$ cat config.mk
export PLATFORM = asap7
export DESIGN_NAME = wb_regfile_sb
export DESIGN_NICKNAME = d
export VERILOG_FILES = /design/src/rtl/wb_regfile_sb_pkg.sv /design/src/rtl/wb_regfile_sb_scoreboard.sv /design/src/rtl/wb_regfile_sb.sv
export SDC_FILE = /design/constraint.sdc
export NUM_CORES = 1
export LEC_CHECK = 0
export BUFFER_PORTS_ARGS = -buffer_cell BUFx2_ASAP7_75t_R
export CAP_MARGIN = 20
export CORE_MARGIN = 0.5
export CORE_UTILIZATION = 30
export CORNER = WC
export CTS_BUF_LIST = BUFx16f_ASAP7_75t_R
export DETAILED_ROUTE_END_ITERATION = 6
export GPL_TIMING_DRIVEN = 0
export PLACE_DENSITY = 0.57
export SLEW_MARGIN = 0
export SYNTH_ARGS = -nofsm -noshare
export SYNTH_HDL_FRONTEND = slang
export SYNTH_SLANG_ARGS = --single-unit
$ cat constraint.sdc
# times in ps, capacitances in fF
create_clock -name clk -period 550 [get_ports clk]
set_clock_uncertainty 15 [all_clocks]
set_input_delay 55 -clock clk [delete_from_list [all_inputs] [get_ports clk]]
set_output_delay 55 -clock clk [all_outputs]
set_load 5 [all_outputs]
$ cat src/rtl/wb_regfile_sb_pkg.sv
// Shared constants and types for the write-back register file and its scoreboard.
// Widths here match the WB result bus and the architectural register count.
package wb_regfile_sb_pkg;

  localparam int unsigned DATA_W = 16;
  localparam int unsigned NREGS  = 16;
  localparam int unsigned ADDR_W = $clog2(NREGS);

  typedef logic [ADDR_W-1:0] reg_idx_t;
  typedef logic [DATA_W-1:0] word_t;
  typedef logic [NREGS-1:0]  reg_vec_t;

  // One-hot decode of a register index into a per-register vector.
  function automatic reg_vec_t onehot(input reg_idx_t idx);
    reg_vec_t vec;
    vec      = '0;
    vec[idx] = 1'b1;
    return vec;
  endfunction

endpackage

$ cat src/rtl/wb_regfile_sb_scoreboard.sv
// Pending-write scoreboard: tracks registers with a writer in flight and stalls
// decode on RAW/WAW hazards that the same-cycle write-back cannot resolve.
module wb_scoreboard
  import wb_regfile_sb_pkg::*;
#(
  parameter bit ZERO_REG = 1'b1
) (
  input  logic              clk,
  input  logic              rst_n,
  input  logic              wb_we,
  input  logic [ADDR_W-1:0] wb_addr,
  input  logic [ADDR_W-1:0] rs1_addr,
  input  logic [ADDR_W-1:0] rs2_addr,
  input  logic              issue_vld,
  input  logic              issue_we,
  input  logic [ADDR_W-1:0] issue_rd,
  output logic              stall,
  output logic [NREGS-1:0]  pending
);

  reg_vec_t pending_q, pending_d;
  reg_vec_t hz_vec;
  reg_vec_t set_vec, clr_vec;
  logic     issue_acc;

  // A register is a hazard only if pending and not being written back this cycle;
  // a same-cycle write-back is forwarded by the bypass in the top.
  always_comb begin
    hz_vec = '0;
    for (int i = 0; i < NREGS; i++) begin
      hz_vec[i] = pending_q[i] && !(wb_we && (wb_addr == reg_idx_t'(i)));
    end
  end

  always_comb begin
    stall = issue_vld && (hz_vec[rs1_addr] || hz_vec[rs2_addr] ||
                          (issue_we && hz_vec[issue_rd]));
    issue_acc = issue_vld && !stall;
  end

  always_comb begin
    set_vec = '0;
    clr_vec = '0;
    if (issue_acc && issue_we) set_vec = onehot(issue_rd);
    if (wb_we)                 clr_vec = onehot(wb_addr);
    // Set wins over clear: a new writer is in flight after the old one retires.
    pending_d = (pending_q & ~clr_vec) | set_vec;
    if (ZERO_REG) pending_d[0] = 1'b0;
  end

  always_ff @(posedge clk or negedge rst_n) begin
    if (!rst_n) begin
      pending_q <= '0;
    end else begin
      pending_q <= pending_d;
    end
  end

  assign pending = pending_q;

`ifndef SYNTHESIS
  stall_needs_issue: assert property (@(posedge clk) disable iff (!rst_n)
    stall |-> issue_vld);
  zero_never_pending: assert property (@(posedge clk) disable iff (!rst_n)
    ZERO_REG |-> !pending_q[0]);
`endif

endmodule

$ cat src/rtl/wb_regfile_sb.sv
// Write-back register file: commits WB results, serves two bypassed read ports
// to decode, and hosts the pending-write scoreboard that stalls issue.
module wb_regfile_sb
  import wb_regfile_sb_pkg::*;
#(
  parameter bit ZERO_REG = 1'b1
) (
  input  logic              clk,
  input  logic              rst_n,
  input  logic              wb_we,
  input  logic [ADDR_W-1:0] wb_addr,
  input  logic [DATA_W-1:0] wb_data,
  input  logic [ADDR_W-1:0] rs1_addr,
  input  logic [ADDR_W-1:0] rs2_addr,
  output logic [DATA_W-1:0] rs1_data,
  output logic [DATA_W-1:0] rs2_data,
  input  logic              issue_vld,
  input  logic              issue_we,
  input  logic [ADDR_W-1:0] issue_rd,
  output logic              stall,
  output logic [NREGS-1:0]  pending
);

  word_t regs_q [NREGS];
  logic  wb_commit;

  assign wb_commit = wb_we && !(ZERO_REG && (wb_addr == '0));

  always_ff @(posedge clk or negedge rst_n) begin
    if (!rst_n) begin
      for (int i = 0; i < NREGS; i++) begin
        regs_q[i] <= '0;
      end
    end else if (wb_commit) begin
      regs_q[wb_addr] <= wb_data;
    end
  end

  // Zero register beats the bypass, which beats the stored value.
  function automatic word_t read_port(input reg_idx_t addr, input logic we,
                                      input reg_idx_t waddr, input word_t wdata,
                                      input word_t stored);
    if (ZERO_REG && (addr == '0)) return '0;
    if (we && (waddr == addr))    return wdata;
    return stored;
  endfunction

  always_comb begin
    rs1_data = read_port(rs1_addr, wb_we, wb_addr, wb_data, regs_q[rs1_addr]);
    rs2_data = read_port(rs2_addr, wb_we, wb_addr, wb_data, regs_q[rs2_addr]);
  end

  wb_scoreboard #(
    .ZERO_REG (ZERO_REG)
  ) u_scoreboard (
    .clk       (clk),
    .rst_n     (rst_n),
    .wb_we     (wb_we),
    .wb_addr   (wb_addr),
    .rs1_addr  (rs1_addr),
    .rs2_addr  (rs2_addr),
    .issue_vld (issue_vld),
    .issue_we  (issue_we),
    .issue_rd  (issue_rd),
    .stall     (stall),
    .pending   (pending)
  );

endmodule

==> impl_metrics.tcl, run 1 <==
set metrics [dict create \
    h-tree-depth 1 \
    clock_path_buffers 3 \
    place_worst_setup_slack_ps -115.6 \
    cpLargestDelayFamily "compound AO/OA/AOI/OAI gates" \
    p_leak_nw 2907 \
    portBuffers 76 \
    synthAdderAreaFrac_pct 0 \
    status "finished with violations" \
    synth_compound_area_share_pct 25.22 \
    yosys_warnings 1 \
    fp.dieW_um 30.15 \
    crit_fanout 3 \
    path_common_cell "OA211x2" \
    grt_pass1_vias 19300 \
    slew_headroom_pct 47.22 \
    finish.utilization_pct 35.57 \
    grt_first_pass_wirelength_um 12490 \
    min_period_ps 597.9 \
    ant_nets 0 \
    cts_root_buf "BUFx16f" \
    drt_iter0_drc 584 \
    initial_core_util_pct 30.32 \
    cts_tree "built" \
    synth_ff_type "DFFASRHQNx1" \
    drive_gt1_share_pct 35.78 \
    arrival_ps 528 \
    via_per_inst 8.272 \
    synth_top_area_share_pct 37.92 \
    synth_cell_type_count 42 \
    fillers 4203 \
    yosys-top-cells-area "DFFASRHQNx1, OA211x2, NAND2x1" \
    die_area_um2 909.0 \
    slew_violations 0 \
    finalWorstSetupSlack_ps -47.93 \
    hold_class "in -> reg" \
    n_antenna_cell 0 \
    drv_cap 0 \
    fmax_mhz 1672 \
    critPathSlowestCell "DFFASRHQNx1" \
    grt.total_usage_pct 11.56 \
    die_y_um 30.15 \
    powerDensity_nw_per_um2 5067 \
    worst_path_largest_cell_delay_ps 104 \
    startpoint_type "register" \
    num_rows 107 \
    netlist_instances 2022 \
    num_io_pins 86 \
    yosysTopAreaCell "DFFASRHQNx1" \
    criticalPathCategory "reg -> out" \
    core_region_area_um2 840.9 \
    drc 0 \
    path_buf_inv 1 \
    netlist_area_um2 254.9 \
    cts_sinks 255 \
    synth_comb_area_leader "simple AND/OR/NAND/NOR gates" \
    cp.required_ps 480 \
    synth-xor-area-share_pct 0.6291 \
    cts.clk_slew.worst_paths_ps 23 \
    clock_latency_ps 104 \
    avgRoutedWirePerCell_um 3.259 \
    area_delta_synth_final_pct 17.33 \
    vias 22700 \
    failed_checks "setup timing" \
    place.gp.congestion 0.6350 \
    nNetsFinal 2503 \
    hpwl_um 6651 \
    cp-end-kind "output pin" \
    ys_ff_latch 255 \
    grt_start_max_net_pins 61 \
    dr.pass1.iters 4 \
    grt_setup_unrepaired "true" \
    routed_wl_um 8942 \
    synth_common_cells "NAND2x1, DFFASRHQNx1, OA211x2, AO21x1, BUFx2" \
    syn_area_per_cell_um2 0.1261 \
    whs_ps 14.95 \
    finalHoldViolations 0 \
    worst_slew_pin_slew_ps 168.9 \
    yosys.cell_count.top_type "NAND2x1" \
    grt_overflow_total 0 \
    setup_violations 33 \
    cts_buffers 17 \
    peakVddDrop_v 0.001974 \
    fin_crit_sh_pct 108.7 \
    ys_async_sr_fraction_pct 100.0 \
    synthSimpleGateAreaFrac_pct 26.33 \
    crit_chain "NOR2x1 > AO21x1 > AO221x1 > OA211x2 > OR3x1 > OA211x2 > BUFx6f" \
    seq_area_frac_synth_pct 37.92 \
]
area by class of cell:
class | instances | area, um^2 | share of cell area (%)
clock buffer | 17 | 5.453 | 1.823
tap | 268 | 7.815 | 2.613
buffer | 194 | 16.29 | 5.445
multi-input combinational | 1365 | 133.4 | 44.59
timing repair buffer | 205 | 19.52 | 6.527
inverter | 172 | 7.611 | 2.545
tie | 256 | 11.20 | 3.744
sequential | 255 | 96.67 | 32.32
clock inverter | 12 | 1.166 | 0.3900
tightest hold or removal path, cell delays in order:
cell,delay [ps]
BUFx2,40
AND3x1,31
AO21x1,26
state kept, by name, summed over array words and instances (netlist names):
register / flops
u_scoreboard.pending: 15
regs_q: 240
kinds of logic after synthesis:
group           count (synthesis)
simple gates                  755
other cells                     2
flops                         255
compound gates                600
xor+xnor                       10
buf+inv                       400
metrics by stage:
step	cell area (um^2)	cells	setup TNS (ps)	power [mW]
after floorplan	266.0	2276	0	1.001
after global placement	279.4	2620	-95642	1.106
after detailed placement	281.2	2624	-3235	1.111
after CTS	297.7	2729	-1218	1.500
after global routing	299.1	2744	-1401	1.556
final	299.1	2744	-1117	1.515
power breakdown:
| part | internal, mW | leakage (nW) | total, mW | switching, mW |
|---|---|---|---|---|
| Sequential | 0.500 | 620 | 0.579 | 0.0781 |
| Clock | 0.174 | 135 | 0.343 | 0.169 |
| Combinational | 0.314 | 2150 | 0.593 | 0.277 |
layout by cell type, fill, tap and decap left out, drive strengths merged, types with 6 or more instances in the layout:
master,count
BUF,416
NAND2,271
DFFASRHQN,255
TIEHI,255
OA211,230
AO21,212
INV,183
OR3,138
NOR2,118
AND3,101
AND2,98
OA21,90
AO221,34
AO32,13
OR4,12
XOR2,10
OAI21,6
routing by layer:
metal / wire (um) / vias to the layer above / global-route usage, %
M2: 3327 / 12820 / 28.35
M6: 1 / 0 / 0
M7: 0 / - / 0
M3: 4258 / 2165 / 23.43
M1: - / 7535 / -
M4: 1149 / 171 / 2.839
M5: 205 / 4 / 1.671
path summary, 6_finish.rpt:
kind	end	slack, ps	cells after the start	startpoint
min in group asynchronous	u_scoreboard.pending[11]	19	4	rst_n
hold reg to reg	regs_q[205]	88	2	regs_q[205]
setup / recovery	rs1_data[14]	-48	7	regs_q[238]
setup reg to reg	regs_q[11]	7	15	regs_q[11]
max in group asynchronous	regs_q[219]	357	5	rst_n
hold / removal	regs_q[54]	15	3	wb_data[6]
what timing repair did:
item / CTS / global route
setup buffers: 92 / 17
pin swaps: 212 / 61
hold buffers: 18 / 0
hold endpoints to repair: 60 / 0
setup endpoints to repair: 33 / 37
(Power assumes the default switching activity.)
==> run 2, diff against run 1 <==
--- a/config.mk
+++ b/config.mk
@@ -14,6 +14,7 @@
 export DETAILED_ROUTE_END_ITERATION = 6
 export GPL_TIMING_DRIVEN = 0
 export PLACE_DENSITY = 0.57
+export RECOVER_POWER = 50
 export SLEW_MARGIN = 0
 export SYNTH_ARGS = -nofsm -noshare
 export SYNTH_HDL_FRONTEND = slang
==> impl_metrics.tcl, run 2 (synthesis results as in run 1) <==
set metrics [dict create \
    drive_gt1_share_pct 35.78 \
    worst_path_largest_cell_delay_ps 95 \
    grt_pass1_vias 19300 \
    layout_commonest_cell "NAND2x1" \
    initial_core_util_pct 30.32 \
    ant_nets 0 \
    drt_iter0_drc 645 \
    place_worst_setup_slack_ps -115.6 \
    n_antenna_cell 0 \
    finalHoldViolations 0 \
    fp.dieW_um 30.15 \
    total_power_mw 1.514 \
    peakVddDrop_v 0.001959 \
    grt_setup_unrepaired "true" \
    max_flop_register "regs_q" \
    min_period_ps 598.2 \
    area_delta_synth_final_pct 16.67 \
    clock_path_buffers 3 \
    fmax_mhz 1672 \
    h-tree-depth 1 \
    finalWorstSetupSlack_ps -48.18 \
    arrival_ps 528 \
    core_region_area_um2 840.9 \
    status "finished with violations" \
    dr.pass1.iters 4 \
    cts_tree "built" \
    crit_fanout 3 \
    startpoint_type "register" \
    routed_wl_um 8962 \
    cp-end-kind "output pin" \
    grt_overflow_total 0 \
    grt_start_max_net_pins 61 \
    crit_chain "BUFx3 > NAND2x1 > OA211x2 > OR3x1 > AND3x1 > OR3x1 > OA211x2 > BUFx6f" \
    fin_crit_sh_pct 108.8 \
    slew_violations 188 \
    num_rows 107 \
    criticalPathCategory "reg -> out" \
    final_cell_mix "NAND2x1, BUFx2, DFFASRHQNx1, TIEHIx1, OA211x2" \
    die_y_um 30.15 \
    grt.total_usage_pct 11.56 \
    worst_slew_pin_slew_ps 461.6 \
    nNetsFinal 2503 \
    via_per_inst 8.331 \
    powerDensity_nw_per_um2 5091 \
    drc 0 \
    grt_first_pass_wirelength_um 12490 \
    cp.required_ps 480 \
    portBuffers 76 \
    place.gp.congestion 0.6350 \
    num_io_pins 86 \
    setup_violations 33 \
    hpwl_um 6651 \
    path_buf_inv 2 \
    cts_root_buf "BUFx16f" \
    cpLargestDelayFamily "simple AND/OR/NAND/NOR gates" \
    cts_buffers 17 \
    critPathSlowestCell "DFFASRHQNx1" \
    drv_cap 0 \
    die_area_um2 909.0 \
    avgRoutedWirePerCell_um 3.266 \
    hold_class "in -> reg" \
    cts.clk_slew.worst_paths_ps 23 \
    clock_latency_ps 104 \
    cts_sinks 255 \
    finish.utilization_pct 35.37 \
    p_leak_nw 2866 \
    failed_checks "slew limit, setup timing" \
    vias 22860 \
    largest_register_ffs 240 \
    slew_headroom_pct -44.25 \
]
[run 2: cell types whose count changed in the layout (fill, tap and decap cells not counted)]
cell / previous run / this run
BUFx2: 262 / 269
BUFx4f: 21 / 20
BUFx8: 1 / 0
BUFx24: 4 / 0
BUFx6f: 45 / 44
[run 2: repair_timing]
| item | 4_1_cts | 5_1_grt |
|---|---|---|
| gates cloned | 0 | 0 |
| hold endpoints to repair | 60 | 0 |
| pin swaps | 212 | 61 |
| hold buffers | 18 | 0 |
| setup endpoints to repair | 33 | 37 |
| setup buffers | 92 | 17 |
[run 2: worst paths after layout]
path,depth (start not counted),slack [ps],startpoint,endpoint
worst max-delay path,8,-48,regs_q[141],rs1_data[13]
worst min-delay path,3,16,wb_data[6],regs_q[54]
worst max register to register,15,7,regs_q[11],regs_q[11]
worst min register to register,2,88,regs_q[192],regs_q[192]
max in group asynchronous,5,101,rst_n,regs_q[217]
min in group asynchronous,4,72,rst_n,u_scoreboard.pending[11]
[run 2: worst reg2reg max path, stage delays in order, from the launching register on]
cell         delay (ps)
DFFASRHQNx1         107
BUFx3                41
BUFx3                25
BUFx2                27
BUFx2                28
BUFx2                27
BUFx2                27
BUFx2                27
BUFx2                28
BUFx3                26
BUFx3                27
BUFx6f               24
BUFx6f               23
BUFx6f               24
NOR2x2               13
AO21x1               26
[run 2: final cells by class]
cell class / instances / area (um^2)
Buffer: 194 / 16.24
Clock buffer: 17 / 5.453
Clock inverter: 12 / 1.166
Fill cell: 4216 / 543.5
Inverter: 172 / 7.611
Multi-Input combinational cell: 1365 / 133.4
Sequential cell: 255 / 96.67
Tap cell: 268 / 7.815
Tie cell: 256 / 11.20
Timing Repair Buffer: 205 / 17.89
[run 2: stage by stage]
step	setup TNS, ps	instance area (um^2)	std cells	hold slack (ps)
after detailed placement	-3235	281.2	2624	60.11
after global placement	-95642	279.4	2620	87.96
after CTS	-1218	297.7	2729	8.344
after floorplan	0	266.0	2276	11.75
after global routing	-1401	297.4	2744	13.05
final	-1137	297.4	2744	15.54
[run 2: routing by layer]
metal	vias to the layer above	wire length, um	GRT usage (%)
M6	0	0	0
M7	-	0	0
M4	167	1156	2.839
M2	12980	3338	28.35
M3	2175	4264	23.43
M5	0	203	1.671
M1	7535	-	-
[run 2: report_power, final]
group          internal [mW]  switching, mW
combinational          0.311          0.277
clock                  0.174          0.170
sequential             0.501         0.0780
==> run 3, diff against run 2 <==
--- a/config.mk
+++ b/config.mk
@@ -13,8 +13,9 @@
 export CTS_BUF_LIST = BUFx16f_ASAP7_75t_R
 export DETAILED_ROUTE_END_ITERATION = 6
 export GPL_TIMING_DRIVEN = 0
-export PLACE_DENSITY = 0.57
+export PLACE_DENSITY_LB_ADDON = 0.05
 export RECOVER_POWER = 50
+export SETUP_SLACK_MARGIN = 10.0
 export SLEW_MARGIN = 0
 export SYNTH_ARGS = -nofsm -noshare
 export SYNTH_HDL_FRONTEND = slang
==> impl_metrics.tcl, run 3 (synthesis results as in run 1) <==
set metrics [dict create \
    cp-end-kind "output pin" \
    criticalPathCategory "reg -> out" \
    grt.total_usage_pct 13.35 \
    avgRoutedWirePerCell_um 3.709 \
    startpoint "regs_q[238]" \
    dpl.cell_count 2624 \
    finish.utilization_pct 35.89 \
    top_layer_used "M6" \
    final_cell_mix "BUFx2, NAND2x1, DFFASRHQNx1, TIEHIx1, OA211x2" \
    finalHoldViolations 0 \
    final-seq-area_um2 96.67 \
    wl_m3_um 5071 \
    via_per_inst 8.157 \
    routed_wl_um 10360 \
    timing.rr.end "u_scoreboard.pending[14]" \
    cts_sinks 255 \
    max_flop_register "regs_q" \
    multi_input_area_um2 133.1 \
    failed_checks "slew limit, setup timing" \
    m2_length_um 4244 \
    total_power_mw 1.568 \
    crit_fanout 3 \
    die_y_um 30.15 \
    timing.rr.start "u_scoreboard.pending[12]" \
    place.gp.congestion 0.6004 \
    status "finished with violations" \
    portBuffers 76 \
    num_io_pins 86 \
    drive_gt1_share_pct 36.53 \
    n_antenna_cell 0 \
    clock_latency_ps 105 \
    worst_slew_pin_slew_ps 489.0 \
    drt_iter0_drc 584 \
    h-tree-depth 1 \
    startpoint_type "register" \
    drv_cap 0 \
    arrival_ps 553 \
    layout_commonest_cell "BUFx2" \
    fin_crit_sh_pct 113.3 \
    tns_ps -3149 \
    powerDensity_nw_per_um2 5196 \
    clock_path_buffers 3 \
    area_delta_synth_final_pct 18.40 \
    setup_violations 85 \
    fin_cells 2792 \
    core_region_area_um2 840.9 \
    initial_core_util_pct 30.32 \
    vias 22770 \
    die_area_um2 909.0 \
    grt_start_max_net_pins 69 \
    grt_pass1_vias 19260 \
    dr.pass1.iters 6 \
    hpwl_um 7520 \
    ant_nets 0 \
    cts_buffers 19 \
    hold_class "in -> reg" \
    min_period_ps 623.4 \
    drc 0 \
    endpoint "rs1_data[14]" \
    p_leak_nw 2956 \
    fmax_mhz 1604 \
    cts_tree "built" \
    fillers 4461 \
    largest_register_ffs 240 \
    wl_m4_um 842 \
    nNetsFinal 2551 \
    slew_headroom_pct -52.82 \
    peakVddDrop_v 0.002350 \
    fp.dieW_um 30.15 \
    grt_setup_unrepaired "true" \
    cts.clk_slew.worst_paths_ps 20 \
    r2r_slack_ps 40 \
    slew_violations 133 \
    finalWorstSetupSlack_ps -73.42 \
    cts_root_buf "BUFx16f" \
    whs_ps 12.53 \
    grt_overflow_total 0 \
    grt_first_pass_wirelength_um 13900 \
    r2r_cells 9 \
    cp.required_ps 480 \
    num_rows 107 \
]
==> run 3: cell types whose count changed in the layout (fill, tap and decap cells not counted), moves of 3 or more <==
cell | previous run | this run
BUFx2 | 269 | 272
BUFx3 | 66 | 112
BUFx4f | 20 | 14
INVx1 | 167 | 172
INVx3 | 3 | 0
==> run 3: layout make-up <==
type / count / area share (%)
plain buffers: 195 / 5.488
clock buffers: 19 / 2.019
clock inverters: 12 / 0.2850
inverters: 172 / 2.517
multi-input cells: 1365 / 44.09
flip-flops and latches: 255 / 32.03
well taps: 268 / 2.589
tie cells: 256 / 3.710
repair buffers: 250 / 7.275
==> run 3: how the worst min path moves through the flow <==
stage	cells past startpoint	start	slack, ps	endpoint
6_report	3	wb_data[6]	13	regs_q[54]
5_1_grt	3	wb_data[7]	12	regs_q[119]
4_1_cts	3	wb_data[0]	8	regs_q[128]
3_5_place_dp	1	rst_n	51	u_scoreboard.pending[2]
3_3_place_gp	2	regs_q[206]	89	regs_q[206]
2_1_floorplan	0	rst_n	12	regs_q[0]
==> run 3: critical path: stages, from the launching register on <==
cell         delay [ps]
DFFASRHQNx1          98
BUFx3                37
NOR2x1               15
AO21x1               35
AO221x1              49
OA211x2              59
OR3x1                57
OA211x2              65
BUFx6f               34
==> run 3: where the power goes <==
group / internal (mW) / switching [mW] / leakage (nW)
clock network: 0.192 / 0.175 / 147
logic: 0.331 / 0.295 / 2190
registers: 0.501 / 0.0721 / 620
total: 1.02 / 0.542 / 2960
==> run 3: layer usage <==
metal / GRT usage (%) / up-vias
M1: - / 7632
M2: 32.65 / 13440
M3: 27.78 / 1566
M4: 2.416 / 131
M5: 1.915 / 4
M6: 0 / 0
M7: 0 / -
==> run 3: stage by stage <==
| step | area (um^2) | setup WS [ps] |
|---|---|---|
| 6_report | 301.8 | -73.42 |
| 5_1_grt | 301.8 | -85.14 |
| 4_1_cts | 299.9 | -81.91 |
| 3_5_place_dp | 281.2 | -121.8 |
| 3_3_place_gp | 279.4 | -417.1 |
| 2_1_floorplan | 266.0 | 15.10 |
==> run 3: repair_timing <==
action                                  4_1_cts  5_1_grt
setup buffers                               112       40
hold endpoints to repair                     66        0
cloned                                        0        0
hold buffers                                 18        0
endpoints found under the setup margin       33       34
gates resized for setup                     178       19
pin swaps                                   116      128
